--- src/rtl/psone_poller.sv ---
// rtl/psone_poller.sv - round-robin PlayStation pad poller over a bit-banged SPI link
// Frames 0x01 0x42 0x00.. to each pad in turn, collects the reply, and publishes frames carrying the 0x5A marker.
module psone_poller #(
   parameter int HALF_PER  = 100,
   parameter int NUM_PADS  = 2,
   parameter int NUM_BYTES = 5,
   parameter int ACK_TO    = 2000,
   parameter int GAP_CYC   = 50000
) (
   input  logic                   iCLK,
   input  logic                   iRESET,
   input  logic                   iEN,
   output logic [NUM_PADS-1:0]    oCS,
   output logic                   oCLK,
   output logic                   oMOSI,
   input  logic                   iMISO,
   input  logic                   iACK,
   output logic [8*NUM_BYTES-1:0] oDATA,
   output logic [1:0]             oPAD,
   output logic                   oVALID,
   output logic                   oTIMEOUT,
   output logic                   oERR,
   output logic                   oBUSY
);
   localparam int MAXC = (HALF_PER > ACK_TO) ? ((HALF_PER > GAP_CYC) ? HALF_PER : GAP_CYC)
                                             : ((ACK_TO > GAP_CYC) ? ACK_TO : GAP_CYC);
   localparam int CW = $clog2(MAXC + 1);
   localparam int BW = $clog2(NUM_BYTES);
   localparam logic [CW-1:0] HP_LAST   = CW'(HALF_PER - 1);
   localparam logic [CW-1:0] TO_LAST   = CW'(ACK_TO - 1);
   // GAP is left one cycle early: the IDLE cycle that follows completes the CS-high span.
   localparam logic [CW-1:0] GAP_LAST  = CW'(GAP_CYC - 2);
   localparam logic [BW-1:0] LAST_BYTE = BW'(NUM_BYTES - 1);

   typedef enum logic [2:0] {IDLE, SETUP, SHIFT, WAIT_ACK, HOLD, GAP} state_t;
   state_t state_q, state_d;

   logic [CW-1:0]             cnt_q, cnt_d;
   logic [3:0]                tog_q, tog_d;
   logic [BW-1:0]             byte_q, byte_d;
   logic                      ack_seen_q, ack_seen_d;
   logic [1:0]                pad_q, pad_d;
   logic [NUM_BYTES-1:0][7:0] rx_q, rx_d;
   logic [NUM_PADS-1:0]       cs_q, cs_d;
   logic                      sclk_q, sclk_d, mosi_q, mosi_d;
   logic [8*NUM_BYTES-1:0]    data_q, data_d;
   logic [1:0]                opad_q, opad_d;
   logic                      valid_q, valid_d, tmo_q, tmo_d, err_q, err_d;
   logic [1:0]                miso_sync_q, miso_sync_d, ack_sync_q, ack_sync_d;
   logic                      ack_prev_q, ack_prev_d;
   logic                      miso_s, ack_fall, hp_done, to_done, gap_done, tog_last, good;
   logic [7:0]                cmd;

   assign miso_s   = miso_sync_q[1];
   assign ack_fall = ack_prev_q & ~ack_sync_q[1];
   assign hp_done  = (cnt_q == HP_LAST);
   assign to_done  = (cnt_q == TO_LAST);
   assign gap_done = (cnt_q == GAP_LAST);
   assign tog_last = (tog_q == 4'd15);
   assign good     = (rx_q[2] == 8'h5A);
   assign cmd      = (byte_q == '0) ? 8'h01 : (byte_q == BW'(1)) ? 8'h42 : 8'h00;

   always_ff @(posedge iCLK or negedge iRESET) begin
      if (!iRESET) state_q <= IDLE;
      else         state_q <= state_d;
   end

   always_comb begin
      state_d = state_q;
      case (state_q)
         IDLE:     if (iEN) state_d = SETUP;
         SETUP:    if (hp_done) state_d = SHIFT;
         SHIFT:    if (hp_done && tog_last) state_d = (byte_q == LAST_BYTE) ? HOLD : WAIT_ACK;
         WAIT_ACK: begin
            if (ack_seen_q) begin
               if (hp_done) state_d = SHIFT;
            end else if (!ack_fall && to_done) begin
               state_d = GAP;
            end
         end
         HOLD:     if (hp_done) state_d = GAP;
         GAP:      if (gap_done) state_d = IDLE;
         default:  state_d = IDLE;
      endcase
   end

   always_comb begin
      cnt_d       = (cnt_q == '1) ? cnt_q : cnt_q + 1'b1;
      tog_d       = tog_q;
      byte_d      = byte_q;
      ack_seen_d  = ack_seen_q;
      pad_d       = pad_q;
      rx_d        = rx_q;
      cs_d        = cs_q;
      sclk_d      = sclk_q;
      mosi_d      = mosi_q;
      data_d      = data_q;
      opad_d      = opad_q;
      valid_d     = 1'b0;
      tmo_d       = 1'b0;
      err_d       = 1'b0;
      miso_sync_d = {miso_sync_q[0], iMISO};
      ack_sync_d  = {ack_sync_q[0], iACK};
      ack_prev_d  = ack_sync_q[1];
      case (state_q)
         IDLE: begin
            if (iEN) begin
               for (int i = 0; i < NUM_PADS; i++) cs_d[i] = (pad_q != 2'(i));
               mosi_d = 1'b0;
               byte_d = '0;
               rx_d   = '0;
               cnt_d  = '0;
            end
         end
         SETUP: begin
            if (hp_done) begin
               sclk_d = 1'b0;
               mosi_d = cmd[0];
               tog_d  = 4'd1;
               cnt_d  = '0;
            end
         end
         SHIFT: begin
            if (hp_done) begin
               cnt_d = '0;
               if (tog_q[0]) begin
                  sclk_d = 1'b1;
                  rx_d[byte_q][tog_q[3:1]] = miso_s;
                  if (tog_last) begin
                     ack_seen_d = 1'b0;
                     if (byte_q != LAST_BYTE) byte_d = byte_q + 1'b1;
                  end
               end else begin
                  sclk_d = 1'b0;
                  mosi_d = cmd[tog_q[3:1]];
               end
               if (!tog_last) tog_d = tog_q + 1'b1;
            end
         end
         WAIT_ACK: begin
            if (ack_seen_q) begin
               if (hp_done) begin
                  sclk_d = 1'b0;
                  mosi_d = cmd[0];
                  tog_d  = 4'd1;
                  cnt_d  = '0;
               end
            end else if (ack_fall) begin
               ack_seen_d = 1'b1;
               cnt_d      = '0;
            end else if (to_done) begin
               cs_d   = '1;
               sclk_d = 1'b1;
               mosi_d = 1'b0;
               tmo_d  = 1'b1;
               cnt_d  = '0;
            end
         end
         HOLD: begin
            if (hp_done) begin
               cs_d   = '1;
               mosi_d = 1'b0;
               cnt_d  = '0;
               if (good) begin
                  data_d  = rx_q;
                  opad_d  = pad_q;
                  valid_d = 1'b1;
               end else begin
                  err_d = 1'b1;
               end
            end
         end
         GAP: begin
            if (gap_done) begin
               pad_d = (pad_q == 2'(NUM_PADS - 1)) ? 2'd0 : pad_q + 1'b1;
               cnt_d = '0;
            end
         end
         default: ;
      endcase
   end

   always_ff @(posedge iCLK or negedge iRESET) begin
      if (!iRESET) begin
         cnt_q       <= '0;
         tog_q       <= '0;
         byte_q      <= '0;
         ack_seen_q  <= 1'b0;
         pad_q       <= '0;
         rx_q        <= '0;
         cs_q        <= '1;
         sclk_q      <= 1'b1;
         mosi_q      <= 1'b0;
         data_q      <= '0;
         opad_q      <= '0;
         valid_q     <= 1'b0;
         tmo_q       <= 1'b0;
         err_q       <= 1'b0;
         miso_sync_q <= '0;
         ack_sync_q  <= 2'b11;
         ack_prev_q  <= 1'b1;
      end else begin
         cnt_q       <= cnt_d;
         tog_q       <= tog_d;
         byte_q      <= byte_d;
         ack_seen_q  <= ack_seen_d;
         pad_q       <= pad_d;
         rx_q        <= rx_d;
         cs_q        <= cs_d;
         sclk_q      <= sclk_d;
         mosi_q      <= mosi_d;
         data_q      <= data_d;
         opad_q      <= opad_d;
         valid_q     <= valid_d;
         tmo_q       <= tmo_d;
         err_q       <= err_d;
         miso_sync_q <= miso_sync_d;
         ack_sync_q  <= ack_sync_d;
         ack_prev_q  <= ack_prev_d;
      end
   end

   assign oCS      = cs_q;
   assign oCLK     = sclk_q;
   assign oMOSI    = mosi_q;
   assign oDATA    = data_q;
   assign oPAD     = opad_q;
   assign oVALID   = valid_q;
   assign oTIMEOUT = tmo_q;
   assign oERR     = err_q;
   assign oBUSY    = |(~cs_q);
endmodule

--- config.mk ---
export PLATFORM = ihp-sg13g2
export DESIGN_NAME = psone_poller
export DESIGN_NICKNAME = d
export VERILOG_FILES = /design/src/rtl/psone_poller.sv
export SDC_FILE = /design/constraint.sdc
export NUM_CORES = 1
export LEC_CHECK = 0
export BUFFER_PORTS_ARGS = -buffer_cell sg13g2_buf_4
export CAP_MARGIN = 20
export CORE_AREA = 22 22 188 191
export DETAILED_ROUTE_END_ITERATION = 10
export DIE_AREA = 0 0 210 213
export PLACE_DENSITY = 0.68
export SYNTH_ARGS = -nofsm -noshare
export SYNTH_HDL_FRONTEND = slang
export SYNTH_SLANG_ARGS = --single-unit
--- constraint.sdc ---
create_clock -name iCLK -period 1.9 [get_ports iCLK]
set_clock_uncertainty 0.05 [all_clocks]
set_input_delay 0.475 -clock iCLK [delete_from_list [all_inputs] [get_ports iCLK]]
set_output_delay 0.475 -clock iCLK [all_outputs]
set_load 0.03 [all_outputs]
--- ihp-sg13g2_excerpts/config.mk ---
# From ihp-sg13g2/config.mk (excerpt)
# The design's config.mk overrides what is set with ?=.
export DONT_USE_CELLS += \
sg13g2_lgcp_1 \
sg13g2_sighold \
sg13g2_slgcp_1 \
sg13g2_dfrbp_2
export IO_PLACER_V ?= Metal2
export IO_PLACER_H ?= Metal3
export CORE_MARGIN ?= 17.5
export PLACE_DENSITY ?= 0.65
export MIN_ROUTING_LAYER    ?= Metal2
export MAX_ROUTING_LAYER    ?= Metal5
--- ihp-sg13g2_excerpts/tech.lef ---
# From ihp-sg13g2/lef/sg13g2_tech.lef (excerpt)
LAYER Metal2
  TYPE ROUTING ;
  DIRECTION VERTICAL ;
  PITCH 0.48 ;
  WIDTH 0.20 ;
END Metal2
LAYER Metal3
  TYPE ROUTING ;
  DIRECTION HORIZONTAL ;
  PITCH 0.42 ;
  WIDTH 0.20 ;
END Metal3
LAYER Metal4
  TYPE ROUTING ;
  DIRECTION VERTICAL ;
  PITCH 0.48 ;
  WIDTH 0.20 ;
END Metal4
LAYER Metal5
  TYPE ROUTING ;
  DIRECTION HORIZONTAL ;
  PITCH 0.42 ;
  WIDTH 0.20 ;
END Metal5
# From ihp-sg13g2/lef/sg13g2_stdcell.lef (excerpt)
SITE CoreSite
  CLASS CORE ;
  SIZE 0.48 BY 3.78 ;
END CoreSite
--- ihp-sg13g2_excerpts/setRC.tcl ---
# From ihp-sg13g2/setRC.tcl (excerpt)
# Resistance in kohm and capacitance in pF, per um of wire. Final timing uses extracted values instead.
set_layer_rc -layer Metal2 -resistance 2.53519E-03 -capacitance 1.69121E-04
set_layer_rc -layer Metal3 -resistance 1.54329E-03 -capacitance 1.82832E-04
set_layer_rc -layer Metal4 -resistance 6.31424E-04 -capacitance 1.66454E-04
set_layer_rc -layer Metal5 -resistance 6.84051E-04 -capacitance 8.57431E-05
set_wire_rc -signal -resistance 2.07259E-03 -capacitance 1.73072E-04
set_wire_rc -clock -resistance 2.48603E-03 -capacitance 1.44812E-04
--- ihp-sg13g2_excerpts/cells.lib ---
/* Parts of the Liberty data used for synthesis and timing (excerpt, values as in the source). It
   holds, for a selection of cell families, the type with the most total area after synthesis (run
   1). It also covers part of the worst setup path after layout (run 1). Delay tables are given for
   some arcs of that path, cut to the rows and columns near its slews and loads. Other cells,
   attributes and tables are omitted. */
/* ihp-sg13g2/lib/sg13g2_stdcell_typ_1p20V_25C.lib */
library (sg13g2_stdcell_typ_1p20V_25C) {
  delay_model : table_lookup;
  capacitive_load_unit (1,pf);
  leakage_power_unit : "1pW";
  time_unit : "1ns";
  voltage_unit : "1V";
  nom_temperature : 25;
  nom_voltage : 1.2;
  operating_conditions (sg13g2_stdcell_typ_1p20V_25C) {
    process : 1;
    temperature : 25;
    voltage : 1.2;
  }
  lu_table_template (TIMING_DELAY_7x7ds1) {
    variable_1 : input_net_transition;
    variable_2 : total_output_net_capacitance;
  }
  cell (sg13g2_a21oi_1) {
    area : 9.072;
    cell_leakage_power : 114.477;
    pin (Y) {
      direction : "output";
      function : "!((A1*A2)+B1)";
      timing () {
        related_pin : "A2";
        timing_sense : negative_unate;
        timing_type : combinational;
        cell_rise (TIMING_DELAY_7x7ds1) {
          index_1 ("0.0186, 0.0966");
          index_2 ("0.001, 0.0234");
          values ( \
            "0.0549455, 0.186451", \
            "0.0831245, 0.219637" \
          );
        }
      }
    }
    pin (A1) {
      direction : "input";
      capacitance : 0.00301392;
    }
    pin (A2) {
      direction : "input";
      capacitance : 0.00304949;
    }
    pin (B1) {
      direction : "input";
      capacitance : 0.00287829;
    }
  }
  cell (sg13g2_buf_1) {
    area : 7.2576;
    pin (X) {
      direction : "output";
      function : "A";
      timing () {
        related_pin : "A";
        timing_sense : positive_unate;
        timing_type : combinational;
        cell_fall (TIMING_DELAY_7x7ds1) {
          index_1 ("0.0186, 0.0966, 0.174, 0.3294");
          index_2 ("0.001, 0.0234, 0.039");
          values ( \
            "0.0526983, 0.107891, 0.142774", \
            "0.0854813, 0.142136, 0.177085", \
            "0.105421, 0.163464, 0.198522", \
            "0.132725, 0.194589, 0.229552" \
          );
        }
      }
    }
    pin (A) {
      direction : "input";
      capacitance : 0.00226339;
    }
  }
  cell (sg13g2_dfrbpq_1) {
    area : 48.9888;
    cell_leakage_power : 510.516;
    pin (Q) {
      direction : "output";
      function : "IQ";
      timing () {
        related_pin : "CLK";
        timing_sense : non_unate;
        timing_type : rising_edge;
        cell_rise (TIMING_DELAY_7x7ds1) {
          index_1 ("0.0186, 0.0966");
          index_2 ("0.001, 0.0234, 0.039");
          values ( \
            "0.156312, 0.221556, 0.264872", \
            "0.193883, 0.259702, 0.303134" \
          );
        }
      }
    }
    pin (CLK) {
      direction : "input";
      capacitance : 0.00276968;
    }
    pin (D) {
      direction : "input";
      capacitance : 0.00141962;
    }
    pin (RESET_B) {
      direction : "input";
      capacitance : 0.00508666;
    }
    ff (IQ,IQN) {
      clear : "RESET_B'";
      clocked_on : "CLK";
      next_state : "D";
    }
  }
  cell (sg13g2_mux2_1) {
    area : 18.144;
    cell_leakage_power : 246.339;
    pin (X) {
      direction : "output";
      function : "(!S*A0)+(S*A1)";
    }
    pin (A0) {
      direction : "input";
      capacitance : 0.00278055;
    }
    pin (A1) {
      direction : "input";
      capacitance : 0.00288461;
    }
    pin (S) {
      direction : "input";
      capacitance : 0.00505031;
    }
  }
  cell (sg13g2_nand4_1) {
    area : 10.8864;
    pin (Y) {
      direction : "output";
      function : "!(A*B*C*D)";
      timing () {
        related_pin : "D";
        timing_sense : negative_unate;
        timing_type : combinational;
        cell_fall (TIMING_DELAY_7x7ds1) {
          index_1 ("0.174, 0.3294");
          index_2 ("0.001, 0.0234");
          values ( \
            "0.1265, 0.313436", \
            "0.15249, 0.354015" \
          );
        }
      }
    }
    pin (A) {
      direction : "input";
      capacitance : 0.00287103;
    }
    pin (B) {
      direction : "input";
      capacitance : 0.00301034;
    }
    pin (C) {
      direction : "input";
      capacitance : 0.00302907;
    }
    pin (D) {
      direction : "input";
      capacitance : 0.00299934;
    }
  }
  cell (sg13g2_nor3_2) {
    area : 16.3296;
    pin (Y) {
      direction : "output";
      function : "!(A+B+C)";
      timing () {
        related_pin : "A";
        timing_sense : negative_unate;
        timing_type : combinational;
        cell_rise (TIMING_DELAY_7x7ds1) {
          index_1 ("0.0966, 0.174, 0.3294");
          index_2 ("0.001, 0.0468");
          values ( \
            "0.0948904, 0.301871", \
            "0.109775, 0.323608", \
            "0.128533, 0.362803" \
          );
        }
      }
    }
    pin (A) {
      direction : "input";
      capacitance : 0.00575969;
    }
    pin (B) {
      direction : "input";
      capacitance : 0.0057518;
    }
    pin (C) {
      direction : "input";
      capacitance : 0.00557185;
    }
  }
  cell (sg13g2_o21ai_1) {
    area : 9.072;
    cell_leakage_power : 126.64;
    pin (Y) {
      direction : "output";
      function : "!((A1+A2)*B1)";
    }
    pin (A1) {
      direction : "input";
      capacitance : 0.00337155;
    }
    pin (A2) {
      direction : "input";
      capacitance : 0.0033406;
    }
    pin (B1) {
      direction : "input";
      capacitance : 0.00320963;
    }
  }
}
# Yosys cells after proc, flatten, opt, wreduce, memory -nomap -nowiden
# Index checks and enable logic that the tools add are counted.
# totals
output_inout_bits,50
word_cells,171
input_bits,5
ff_bits,123
# classes
n_reduce_logical,25
n_mux,80
add_sub_neg,4
bitwise,3
eq_ne,33
order_cmp,4
# ops
op,count
$mux 40,3
$mux 16,7
$pmux 40 s2,1
$pmux 16 s4,1
$bwmux 40,1
$mux 3,13
$eq 16x16->1 const B,2
$mux 1,31
$ne 2x2->1 const B,14
$demux 8 s3,1
$pmux 3 s6,1
$add 16x1->16 const B,1
$eq 16x11->1 const B,1
$eq 16x7->1 const B,1
$mux 4,4
$reduce_and 4->1,4
$mux 7,2
$mux 2,6
$ne 3x3->1 const B,4
$pmux 4 s3,1
$reduce_and 6->1,2
$eq 3x3->1 const B,3
$eq 8x7->1 const B,1
$lt 3x4->1 const B,2
32 further kinds,42

# Depth between registers and ports, before layout
# Gate-level depths: netlist (run 1).
# depth
word_depth,10
depth_mapped,10
mapped_depth_nobuf,6

# Worst setup path after synthesis (run 1)
# Ideal clock, no wire load.
# synth_path
kind,flip-flop to flip-flop
startpoint,register cnt_q[11]
endpoint,register rx_q[23] in the netlist's numbering
setup_slack_ps,420
setup_ps,124
stages_incl_launch_ff,9
period_less_slack_ps,1480
n_path_buf,2
required_ps,1726
arrival_ps,1307
path_cell_list,dfrbpq_1 or2_1 nor4_2 nand4_1 a21o_1 buf_2 buf_4 o21ai_1 o21ai_1
# synth_between
elab_chain_len,3
# synth_lines
item,line_no,source
"start, declared",38,"logic [CW-1:0] cnt_q, cnt_d;"
"start signal, assigned",203,cnt_q <= cnt_d;
$eq 16x7->1,56,assign hp_done = (cnt_q == HP_LAST);
$ne 2x2->1 (no source line),-,
$reduce_and 4->1 (no source line),-,
"end signal, assigned",208,rx_q <= rx_d;
"end, declared",43,"logic [NUM_BYTES-1:0][7:0] rx_q, rx_d;"
# No other way between the ends.
# A chain may end at the register's enable or synchronous reset.

# Worst setup path after layout (run 1)
# layout_path
startpoint,register cnt_q[2]
endpoint,register cnt_q[12]
# layout_between
elab_chain_len,6
word_cells_on_any_way,13
classes_between,add/sub: 1; eq/ne: 4; mux: 8
# layout_lines
item,line_no,source
$add 16x1->16 / $eq 16x16->1 (equally long branches),88,cnt_d = (cnt_q == '1) ? cnt_q : cnt_q + 1'b1;
$mux 16,88,
$mux 16,151,end else if (to_done) begin
$mux 16,148,end else if (ack_fall) begin
$mux 16,141,if (ack_seen_q) begin
$pmux 16 s4 *,105,case (state_q)
named net cnt_d[12],38,
# The timed path passes the listed nets; every way through them passes the cells marked *.

# The excerpt's cells in the synthesized netlist (run 1)
# synth_cells_by_type
cell_type,count,total_area_um2
dfrbpq_1,123,6025.6
o21ai_1,94,852.8
a21oi_1,71,644.1
mux2_1,35,635.0
buf_1,34,246.8
nand4_1,16,174.2
nor3_2,2,32.7
types not in the excerpt (28),231,2251.5
all cells,606,10862.6

# Worst setup path after layout (run 1), arc by arc
# With extracted wires. A load is pins plus wire; the timer also models wire resistance, so a delay can differ from the table's value at that load.
# layout_launch
kind,flip-flop to flip-flop
launch_clock_arrival_ns,0.3564
# layout_arcs
cell_type,pins,edges,wire_delay_in_ns,in_slew_ns,load_cap_pF,cell_delay_ns
dfrbpq_1,CLK->Q,rise->rise,0.0000,0.0222,0.0261,0.2306
and4_1,D->X,rise->rise,0.0004,0.1118,0.0281,0.2686
nand4_1,C->Y,rise->fall,0.0004,0.1314,0.0153,0.2311
nor3_2,A->Y,fall->rise,0.0003,0.2022,0.0236,0.2205
nand4_1,D->Y,rise->fall,0.0004,0.1849,0.0126,0.2252
buf_1,A->X,fall->fall,0.0001,0.1756,0.0376,0.1952
buf_1,A->X,fall->fall,0.0006,0.1225,0.0129,0.1224
a21oi_1,A2->Y,fall->rise,0.0001,0.0504,0.0031,0.0792
# layout_path_end
arrival_ns,1.9315
required_ns,2.0808
setup_slack_ns,0.1493

==> impl_results.md, run 1 <==
- Status: finished with violations
- Failing checks: fanout limit
- Critical Path Max Stage Delay: 0.27 ns
- CP cell instances: and4_1 > nand4_1 > nor3_2 > nand4_1 > buf_1 > buf_1 > a21oi_1
- HP Start: ack_sync_q[0]
- Crit path max-delay family: simple AND/OR/NAND/NOR gates
- I/O Buffers: 54
- Max-Cap Viols: 0
- Period minus WS final: 1.751 ns
- GPL Wtd Cong: 0.5064
- Critical path buffer and inverter count: 2
- Ranking of synthesized cells by area: dfrbpq_1 (55%), o21ai_1 (7.9%), a21oi_1 (5.9%)
- Root Driver: buf_8
- Gr usage total: 6.397%
- RSZ-0062 raised after global routing: no
- CTS clk-pin slew, worst paths: 0.02 ns
- DRT Metal2 WL: 11.23 mm
- Post-Layout Cell Count: 739
- Worst Setup SP: cnt_q[2]
- Net Sw Frac: 18.59%
- Core ar.: 27540 um2
- Int Pwr: 6.331 mW
- Initial DRC count: 339
- Fraction of layout cells with a size suffix above 1: 16.51%
- Tcrit/Tclk final: 92.14%
- Top Ports: 55
- CTS sink cnt: 123
- #FFs+latches synth: 123
- Biggest area consumer among synthesized cells: dfrbpq_1
- Final wirelength: 21.23 mm
- CP Data Required Time: 2.08 ns
- Area delta synth->final: 22.20%
- TritonCTS clock tree: built
- DIE WIDTH: 210 um
- Post-route ant nets: 0
- Mapped Area: 10860 um2
- Well Taps: 0
- Worst-Skew Late Latency: 0.36 ns
- Reg2reg start: cnt_q[2]
- Fin nets: 741
- Final Hold Vio Count: 0
- WL Metal3: 8.901 mm
- Syn Area/Cell: 17.93 um2
- Initial antenna violation count: 0
- Inst Count DP: 685
- DR vias/cell: 6.829
- Die height: 213 um
- Setup fix buffers added after clock tree synthesis: 0
- DPL Wire Length: 15.69 mm
- Initial Utilization: 39.44%
- PwrDens: 585.9 nW/um2
- GR Overflow Total: 0
- Crit Path Category: reg -> reg
- Post-cts resize count: 0
- Max-slew violation count: 0
- Post-synth cell types: 35
- FP Rows: 44
- Slowest-stage cell, CP: and4_1
- Most common cell after layout, fill and taps aside: dfrbpq_1
- Part of the power in combinational logic: 8.4%
- Fin Setup TNS: 0 ns
- CTS Hold Bufs: 0
- R2r setup slk: 0.15 ns
- Total vias in the final route: 5047
- Vias in the first global route: 4916
- Worst Setup End Kind: flip-flop
- Largest net degree at the start of global routing: 17
- Clock share of power: 44.5%
- Routed WL per cell: 28.73 um
- First-pass GRT wire length: 32.90 mm
- Predominant post-synthesis flop cell: dfrbpq_1
- Synth Net Count: 611
- Synth Instances: 606
- First-pass iteration count of the detailed router: 4
- Die area: 44730 um2
- CTS Buffer Depth: 3
- Top Metal Used: Metal4
- Hold crit path type: reg -> reg
- Register area share after synthesis: 55.47%
- CTS Buf Count: 49
- Max_slew headroom: 77.66%
- Max Fclk: 571.2 MHz
- Yosys top cell area share: 55.47%
- Crit path launch type: flip-flop
- Max-fanout violation count: 1
- ANT cells: 0
- Routed wl Metal4: 1.097 mm
- Power share of the sequential group: 47.1%
- # DRC: 0
- Synth warnings: 1
- Leak Pwr: 995.3 nW
- Worst slew pin tran: 0.5601 ns
- Arrival time at the worst endpoint: 1.93 ns
- Maximum VDD drop: 12.54 mV
- Most frequent cells in the layout: dfrbpq_1 (123), o21ai_1 (94), a21oi_1 (71)
- NetSw: 1.446 mW
- Worst-path fanout max: 8
- H-tree depth: 5
- Setup violations, final: 0
layout make-up:
cell class / count / area, um2
Clock buffer: 49 / 1504
Multi-Input combinational cell: 412 / 4222
Fill cell: 1536 / 14270
Timing Repair Buffer: 132 / 1397
Clock inverter: 5 / 27.22
Inverter: 18 / 97.98
Sequential cell: 123 / 6026
synthesized netlist by cell type (15+ instances only):
library cell and count:
inv_1 18, nand4_1 16, nand2b_1 15, dfrbpq_1 123, nand2_1 27, nand3_1 20
mux2_1 35, buf_1 34, a21oi_1 71, and2_1 17, o21ai_1 94, nor2_1 32
stage by stage:
| stage | utilization, % | hold WS [ns] | power, mW | area (um2) | worst slack, ns |
|---|---|---|---|---|---|
| global placement | 42.64 | 0.1346 | 4.307 | 11740 | 0.2239 |
| global route | 48.20 | 0.1396 | 8.020 | 13270 | 0.04241 |
| CTS | 48.20 | 0.1381 | 7.803 | 13270 | 0.1613 |
| detailed placement | 42.64 | 0.1342 | 4.325 | 11740 | 0.1890 |
| floorplan | - | 0.1336 | 4.144 | 10860 | 0.4196 |
| finish | 48.20 | 0.1387 | 7.778 | 13270 | 0.1493 |
cells by family after synthesis:
logic type      count (synthesis)  share of synthesized area, %
xor+xnor                       14                         1.871
buf+inv                        71                         5.662
simple gates                  177                         14.88
flops                         123                         55.47
compound gates                186                         16.27
mux                            35                         5.846
routing by layer:
metal   vias to the layer above  GRT usage (%)
Metal1                     2505              -
Metal2                     2348          16.76
Metal3                      194          9.588
Metal4                        0         0.1305
Metal5                        -              0
flip-flops by register name, indices dropped and copies added (netlist names):
register     count
oMOSI            1
oCS              2
cnt_q           16
pad_q            2
oPAD             2
byte_q           3
ack_seen_q       1
oTIMEOUT         1
oERR             1
ack_sync_q       2
tog_q            4
state_q          3
oCLK             1
rx_q            40
oDATA           40
oVALID           1
miso_sync_q      2
ack_prev_q       1
worst paths after layout:
check	endpoint	cells after the start
worst max-delay path	cnt_q[12]	7
worst min-delay path	ack_sync_q[1]	0
worst max register to register	cnt_q[12]	7
worst min register to register	ack_sync_q[1]	0
max in group asynchronous	rx_q[17]	3
min in group asynchronous	rx_q[4]	2
power groups by stage:
stage                     logic, mW  registers [mW]  clock network [mW]
final                         0.654            3.66                3.46
after global routing          0.715            3.67                3.64
after CTS                     0.642            3.66                3.50
after detailed placement      0.639            3.69                   0
after global placement        0.624            3.68                   0
after floorplan               0.491            3.65                   0
Note: power is estimated with default switching activity, not from simulation.
==> run 2, diff against run 1 <==
--- a/config.mk
+++ b/config.mk
@@ -6,4 +6,5 @@
 export NUM_CORES = 1
 export LEC_CHECK = 0
+export ABC_CLOCK_PERIOD_IN_PS = 1800
 export BUFFER_PORTS_ARGS = -buffer_cell sg13g2_buf_4
 export CAP_MARGIN = 20
==> constraint.sdc (replaced) <==
create_clock -name iCLK -period 1.8 [get_ports iCLK]
set_clock_uncertainty 0.05 [all_clocks]
set_input_delay 0.45 -clock iCLK [delete_from_list [all_inputs] [get_ports iCLK]]
set_output_delay 0.45 -clock iCLK [all_outputs]
set_load 0.1 [all_outputs]
==> impl_results.md, run 2 (synthesis results as in run 1) <==
- TritonCTS clock tree: built (unchanged)
- Setup WS pre-CTS: 0.06387 ns (was 0.1890 ns)
- CTS Buffer Depth: 3 (unchanged)
- Max-fanout violation count: 1 (unchanged)
- Final wirelength: 21.49 mm (was 21.23 mm)
- Tcrit/Tclk final: 94.42% (was 92.14%)
- Most frequent cells in the layout: dfrbpq_1 (123), o21ai_1 (94), buf_1 (75) (was dfrbpq_1 (123), o21ai_1 (94), a21oi_1 (71))
- Power share of the sequential group: 46.7% (was 47.1%)
- Crit path launch type: flip-flop (unchanged)
- Arrival time at the worst endpoint: 1.86 ns (was 1.93 ns)
- Top Ports: 55 (unchanged)
- DPL Wire Length: 15.89 mm (was 15.69 mm)
- Leak Pwr: 998.8 nW (was 995.3 nW)
- Well Taps: 0 (unchanged)
- I/O Buffers: 54 (unchanged)
- Crit Path Category: reg -> reg (unchanged)
- Part of the power in combinational logic: 8.9% (was 8.4%)
- Initial Utilization: 39.44% (unchanged)
- Max-Cap Viols: 0 (unchanged)
- Hold Slack: 0.1272 ns (was 0.1387 ns)
- R2r setup slk: 0.10 ns (was 0.15 ns)
- Status: finished with violations (unchanged)
- Setup violations, final: 0 (unchanged)
- Max_slew headroom: 76.66% (was 77.66%)
- Reg2reg start: cnt_q[4] (was cnt_q[2])
- Net Sw Frac: 18.94% (was 18.59%)
- Total vias in the final route: 5019 (was 5047)
- Initial DRC count: 425 (was 339)
- GR Overflow Total: 0 (unchanged)
- Hold crit path type: in -> reg (was reg -> reg)
- DR vias/cell: 6.737 (was 6.829)
- Most common cell after layout, fill and taps aside: dfrbpq_1 (unchanged)
- FP Rows: 44 (unchanged)
- Largest net degree at the start of global routing: 17 (unchanged)
- Worst Setup SP: cnt_q[4] (was cnt_q[2])
- Root Driver: buf_8 (unchanged)
- First-pass GRT wire length: 33.90 mm (was 32.90 mm)
- Int Pwr: 6.686 mW (was 6.331 mW)
- CTS Hold Bufs: 0 (unchanged)
- Final Hold Vio Count: 0 (unchanged)
- DIE WIDTH: 210 um (unchanged)
- Max Fclk: 588.4 MHz (was 571.2 MHz)
- CTS Buf Count: 49 (unchanged)
- HP Start: iMISO (was ack_sync_q[0])
- ANT cells: 0 (unchanged)
- Period minus WS final: 1.700 ns (was 1.751 ns)
- Setup ws final: 0.1004 ns (was 0.1493 ns)
- Max-slew violation count: 0 (unchanged)
- Register area: 6026 um2 (unchanged)
- Die height: 213 um (unchanged)
- Routed WL per cell: 28.84 um (was 28.73 um)
- CTS sink cnt: 123 (unchanged)
- Design Power: 8.249 mW (was 7.778 mW)
- Gr usage total: 6.641% (was 6.397%)
- Area delta synth->final: 22.52% (was 22.20%)
- Area of the multi-input gates: 4222 um2 (unchanged)
- Maximum VDD drop: 16.60 mV (was 12.54 mV)
- # DRC: 0 (unchanged)
- H-tree depth: 5 (unchanged)
- Vias in the first global route: 4916 (unchanged)
- Clock share of power: 44.4% (was 44.5%)
- Fin nets: 747 (was 741)
- Failing checks: fanout limit (unchanged)
- PwrDens: 619.8 nW/um2 (was 585.9 nW/um2)
- Post-route ant nets: 0 (unchanged)
- GPL Wtd Cong: 0.5046 (was 0.5064)
- Initial antenna violation count: 0 (unchanged)
- Worst Setup End Kind: flip-flop (unchanged)
- Fillers: 1506 (was 1536)
- CTS clk-pin slew, worst paths: 0.02 ns (about the same)
- Worst-Skew Late Latency: 0.37 ns (was 0.36 ns)
- Worst-path fanout max: 8 (unchanged)
- Worst slew pin tran: 0.5853 ns (was 0.5601 ns)
- First-pass iteration count of the detailed router: 5 (was 4)
- Core ar.: 27540 um2 (unchanged)
- Fraction of layout cells with a size suffix above 1: 16.38% (was 16.51%)
- Die area: 44730 um2 (unchanged)
- NetSw: 1.562 mW (was 1.446 mW)
- CP Data Required Time: 1.96 ns (was 2.08 ns)
## run 2: cell types whose count changed in the layout (fill, tap and decap cells not counted)
cell	before	now
buf_8	34	33
buf_4	57	58
buf_1	69	75
## run 2: repair_timing
action,4_1_cts,5_1_grt
hold endpoints to repair,0,0
setup endpoints to repair,0,38
resized for setup,0,0
setup buffers,0,8
## run 2: final cells by class
class	count	area share, %
sequential	123	45.28
inverter	18	0.7362
clock inverter	5	0.2045
clock buffer	49	11.30
timing repair buffer	138	10.76
multi-input combinational	412	31.72
## run 2: per-stage QoR
stage                     utilization [%]  instances  setup TNS, ns  area, um2
after floorplan                         -        606              0      10860
after global placement              42.48        682              0      11700
after detailed placement            42.51        683              0      11710
after CTS                           48.07        737              0      13240
after global routing                48.32        745        -0.1274      13310
final                               48.32        745              0      13310
## run 2: worst paths after layout
check | cells past startpoint | end
worst max-delay path | 8 | rx_q[23]
worst min-delay path | 1 | miso_sync_q[0]
worst max register to register | 8 | rx_q[23]
worst min register to register | 0 | ack_sync_q[1]
max in group asynchronous | 3 | rx_q[16]
min in group asynchronous | 2 | cnt_q[1]
## run 2: layer usage
metal,GRT usage [%],vias to the layer above,routed length [um]
Metal3,9.535,197,8823
Metal1,-,2508,-
Metal2,17.80,2314,11430
Metal5,0,-,0
Metal4,0.2812,0,1236
## run 2: critical path: stages (launching register included)
cell and delay (ns):
dfrbpq_1 0.23, nor4_1 0.23, and2_1 0.17, nand4_1 0.20
a21oi_2 0.14, buf_2 0.12, nand4_1 0.10, buf_1 0.18
o21ai_1 0.12
## run 2: power groups by stage
stage          combinational, mW  clock, mW  sequential, mW
6_report                   0.732       3.66            3.85
3_5_place_dp               0.715          0            3.88
3_3_place_gp               0.699          0            3.88
4_1_cts                    0.719       3.70            3.85
5_1_grt                    0.806       3.86            3.86
2_1_floorplan              0.546          0            3.86
==> run 3, diff against run 2 <==
RECOVER_POWER = 50   (was unset)
==> impl_results.md, run 3 (synthesis results as in run 1) <==
- Status: finished with violations (unchanged)
- Failing checks: fanout limit (unchanged)
- Critical path buffer and inverter count: 2 (unchanged)
- Worst Setup End Kind: flip-flop (unchanged)
- PwrDens: 625.7 nW/um2 (was 619.8 nW/um2)
- GR Overflow Total: 0 (unchanged)
- Fin nets: 747 (unchanged)
- CTS Buf Count: 49 (unchanged)
- CTS clk-pin slew, worst paths: 0.02 ns (about the same)
- Leak Pwr: 1001 nW (was 998.8 nW)
- CTS sink cnt: 123 (unchanged)
- Most common cell after layout, fill and taps aside: dfrbpq_1 (unchanged)
- Max-slew violation count: 0 (unchanged)
- CP cell instances: nor4_1 > and2_1 > nand4_1 > a21oi_2 > buf_2 > nand4_1 > buf_1 > o21ai_1 (unchanged)
- Crit-path most repeated cell: nand4_1 (unchanged)
- Final wirelength: 21.54 mm (was 21.49 mm)
- Tcrit/Tclk final: 94.35% (was 94.42%)
- Initial antenna violation count: 0 (unchanged)
- Vias in the first global route: 4916 (unchanged)
- DR vias/cell: 6.707 (was 6.737)
- CP Data Required Time: 1.96 ns (about the same)
- Area of the multi-input gates: 4222 um2 (unchanged)
- Area delta synth->final: 21.36% (was 22.52%)
- GPL Wtd Cong: 0.5046 (unchanged)
- Crit path max-delay family: simple AND/OR/NAND/NOR gates (unchanged)
- Post-route ant nets: 0 (unchanged)
- Die height: 213 um (unchanged)
- First-pass iteration count of the detailed router: 5 (unchanged)
- Root Driver: buf_8 (unchanged)
- Max-Cap Viols: 0 (unchanged)
- Final Hold Vio Count: 0 (unchanged)
- DIE WIDTH: 210 um (unchanged)
- Design area: 13180 um2 (was 13310 um2)
- Most frequent cells in the layout: dfrbpq_1 (123), o21ai_1 (94), buf_1 (93) (was dfrbpq_1 (123), o21ai_1 (94), buf_1 (75))
- Register area: 6026 um2 (unchanged)
- Slowest-stage cell, CP: dfrbpq_1 (unchanged)
- Hold crit path type: reg -> reg (was in -> reg)
- Largest net degree at the start of global routing: 17 (unchanged)
- Fillers: 1520 (was 1506)
- Cell area after placement: 11710 um2 (unchanged)
- Well Taps: 0 (unchanged)
- Post-cts resize count: 0 (unchanged)
- Crit path launch type: flip-flop (unchanged)
- Initial Utilization: 39.44% (unchanged)
- Max Fclk: 588.8 MHz (was 588.4 MHz)
- TritonCTS clock tree: built (unchanged)
- I/O Buffers: 54 (unchanged)
- Routed WL per cell: 28.91 um (was 28.84 um)
- # DRC: 0 (unchanged)
- Crit Path Category: reg -> reg (unchanged)
- Fraction of layout cells with a size suffix above 1: 13.69% (was 16.38%)
- Worst-Skew Late Latency: 0.37 ns (about the same)
- Arrival time at the worst endpoint: 1.86 ns (about the same)
- Max_slew headroom: 77.41% (was 76.66%)
- Period minus WS final: 1.698 ns (was 1.700 ns)
- CTS Buffer Depth: 3 (unchanged)
- Total vias in the final route: 4997 (was 5019)
- Worst slew pin tran: 0.5663 ns (was 0.5853 ns)
- H-tree depth: 5 (unchanged)
- Max-fanout violation count: 1 (unchanged)
- DPL Wire Length: 15.89 mm (unchanged)
- FP Rows: 44 (unchanged)
- Maximum VDD drop: 16.63 mV (was 16.60 mV)
- Setup violations, final: 0 (unchanged)
- Top Ports: 55 (unchanged)
- ANT cells: 0 (unchanged)
- Worst-path fanout max: 8 (unchanged)
- Initial DRC count: 426 (was 425)
- Critical Path Max Stage Delay: 0.23 ns (about the same)
- First-pass GRT wire length: 33.90 mm (unchanged)
- Fin Setup TNS: 0 ns (unchanged)
- Gr usage total: 6.641% (unchanged)
- Die area: 44730 um2 (unchanged)
- Core ar.: 27540 um2 (unchanged)
[run 3: cell types whose count changed in the layout (fill, tap and decap cells not counted), sizes merged]
| cell | delta |
|---|---|
| buf | -2 |
| dlygate4sd2 | +2 |
[run 3: final cells by class]
type	instances	area share (%)
clock buffers	49	11.41
clock inverters	5	0.2064
inverters	18	0.7432
multi-input cells	412	32.03
flip-flops and latches	123	45.71
repair buffers	138	9.909
[run 3: worst register-to-register path: stages, from the launching register on]
cell and delay (ns):
dfrbpq_1 0.23, nor4_1 0.23, and2_1 0.17, nand4_1 0.20, a21oi_2 0.14, buf_2 0.12
nand4_1 0.10, buf_1 0.18, o21ai_1 0.12
[run 3: worst paths after layout]
check                               from            end  slack [ns]  cells past startpoint
min                        ack_sync_q[0]  ack_sync_q[1]        0.14                      0
min in group asynchronous         iRESET       rx_q[15]        0.50                      2
min reg2reg                ack_sync_q[0]  ack_sync_q[1]        0.14                      0
max in group asynchronous         iRESET       rx_q[16]        0.83                      3
max reg2reg                     cnt_q[4]       rx_q[23]        0.10                      8
max                             cnt_q[4]       rx_q[23]        0.10                      8
[run 3: what timing repair did]
item / in CTS / in global routing
hold endpoints to repair: 0 / 0
setup buffers: 0 / 8
setup endpoints to repair: 0 / 38
hold buffers: 0 / 0
[run 3: routing by layer]
metal	share of wire [%]	wire (um)	track usage, %	vias up
Metal5	0	0	0	-
Metal4	5.6	1201	0.2812	0
Metal3	41	8774	9.535	204
Metal2	54	11560	17.80	2280
Metal1	-	-	-	2513
[run 3: stage by stage]
step	std cells	power, mW	utilization (%)	worst slack (ns)	hold slack, ns
floorplan	606	4.402	-	0.1873	0.1336
global placement	682	4.579	42.48	0.1153	0.1348
detailed placement	683	4.593	42.51	0.06387	0.1342
CTS	737	8.269	48.07	0.03940	0.1066
global route	745	8.519	47.87	-0.02619	0.1458
finish	745	8.249	47.87	0.1017	0.1398
[run 3: power breakdown]
part | internal [mW] | switching (mW)
logic | 0.249 | 0.482
clock network | 2.64 | 1.03
registers | 3.80 | 0.0531
total | 6.68 | 1.56
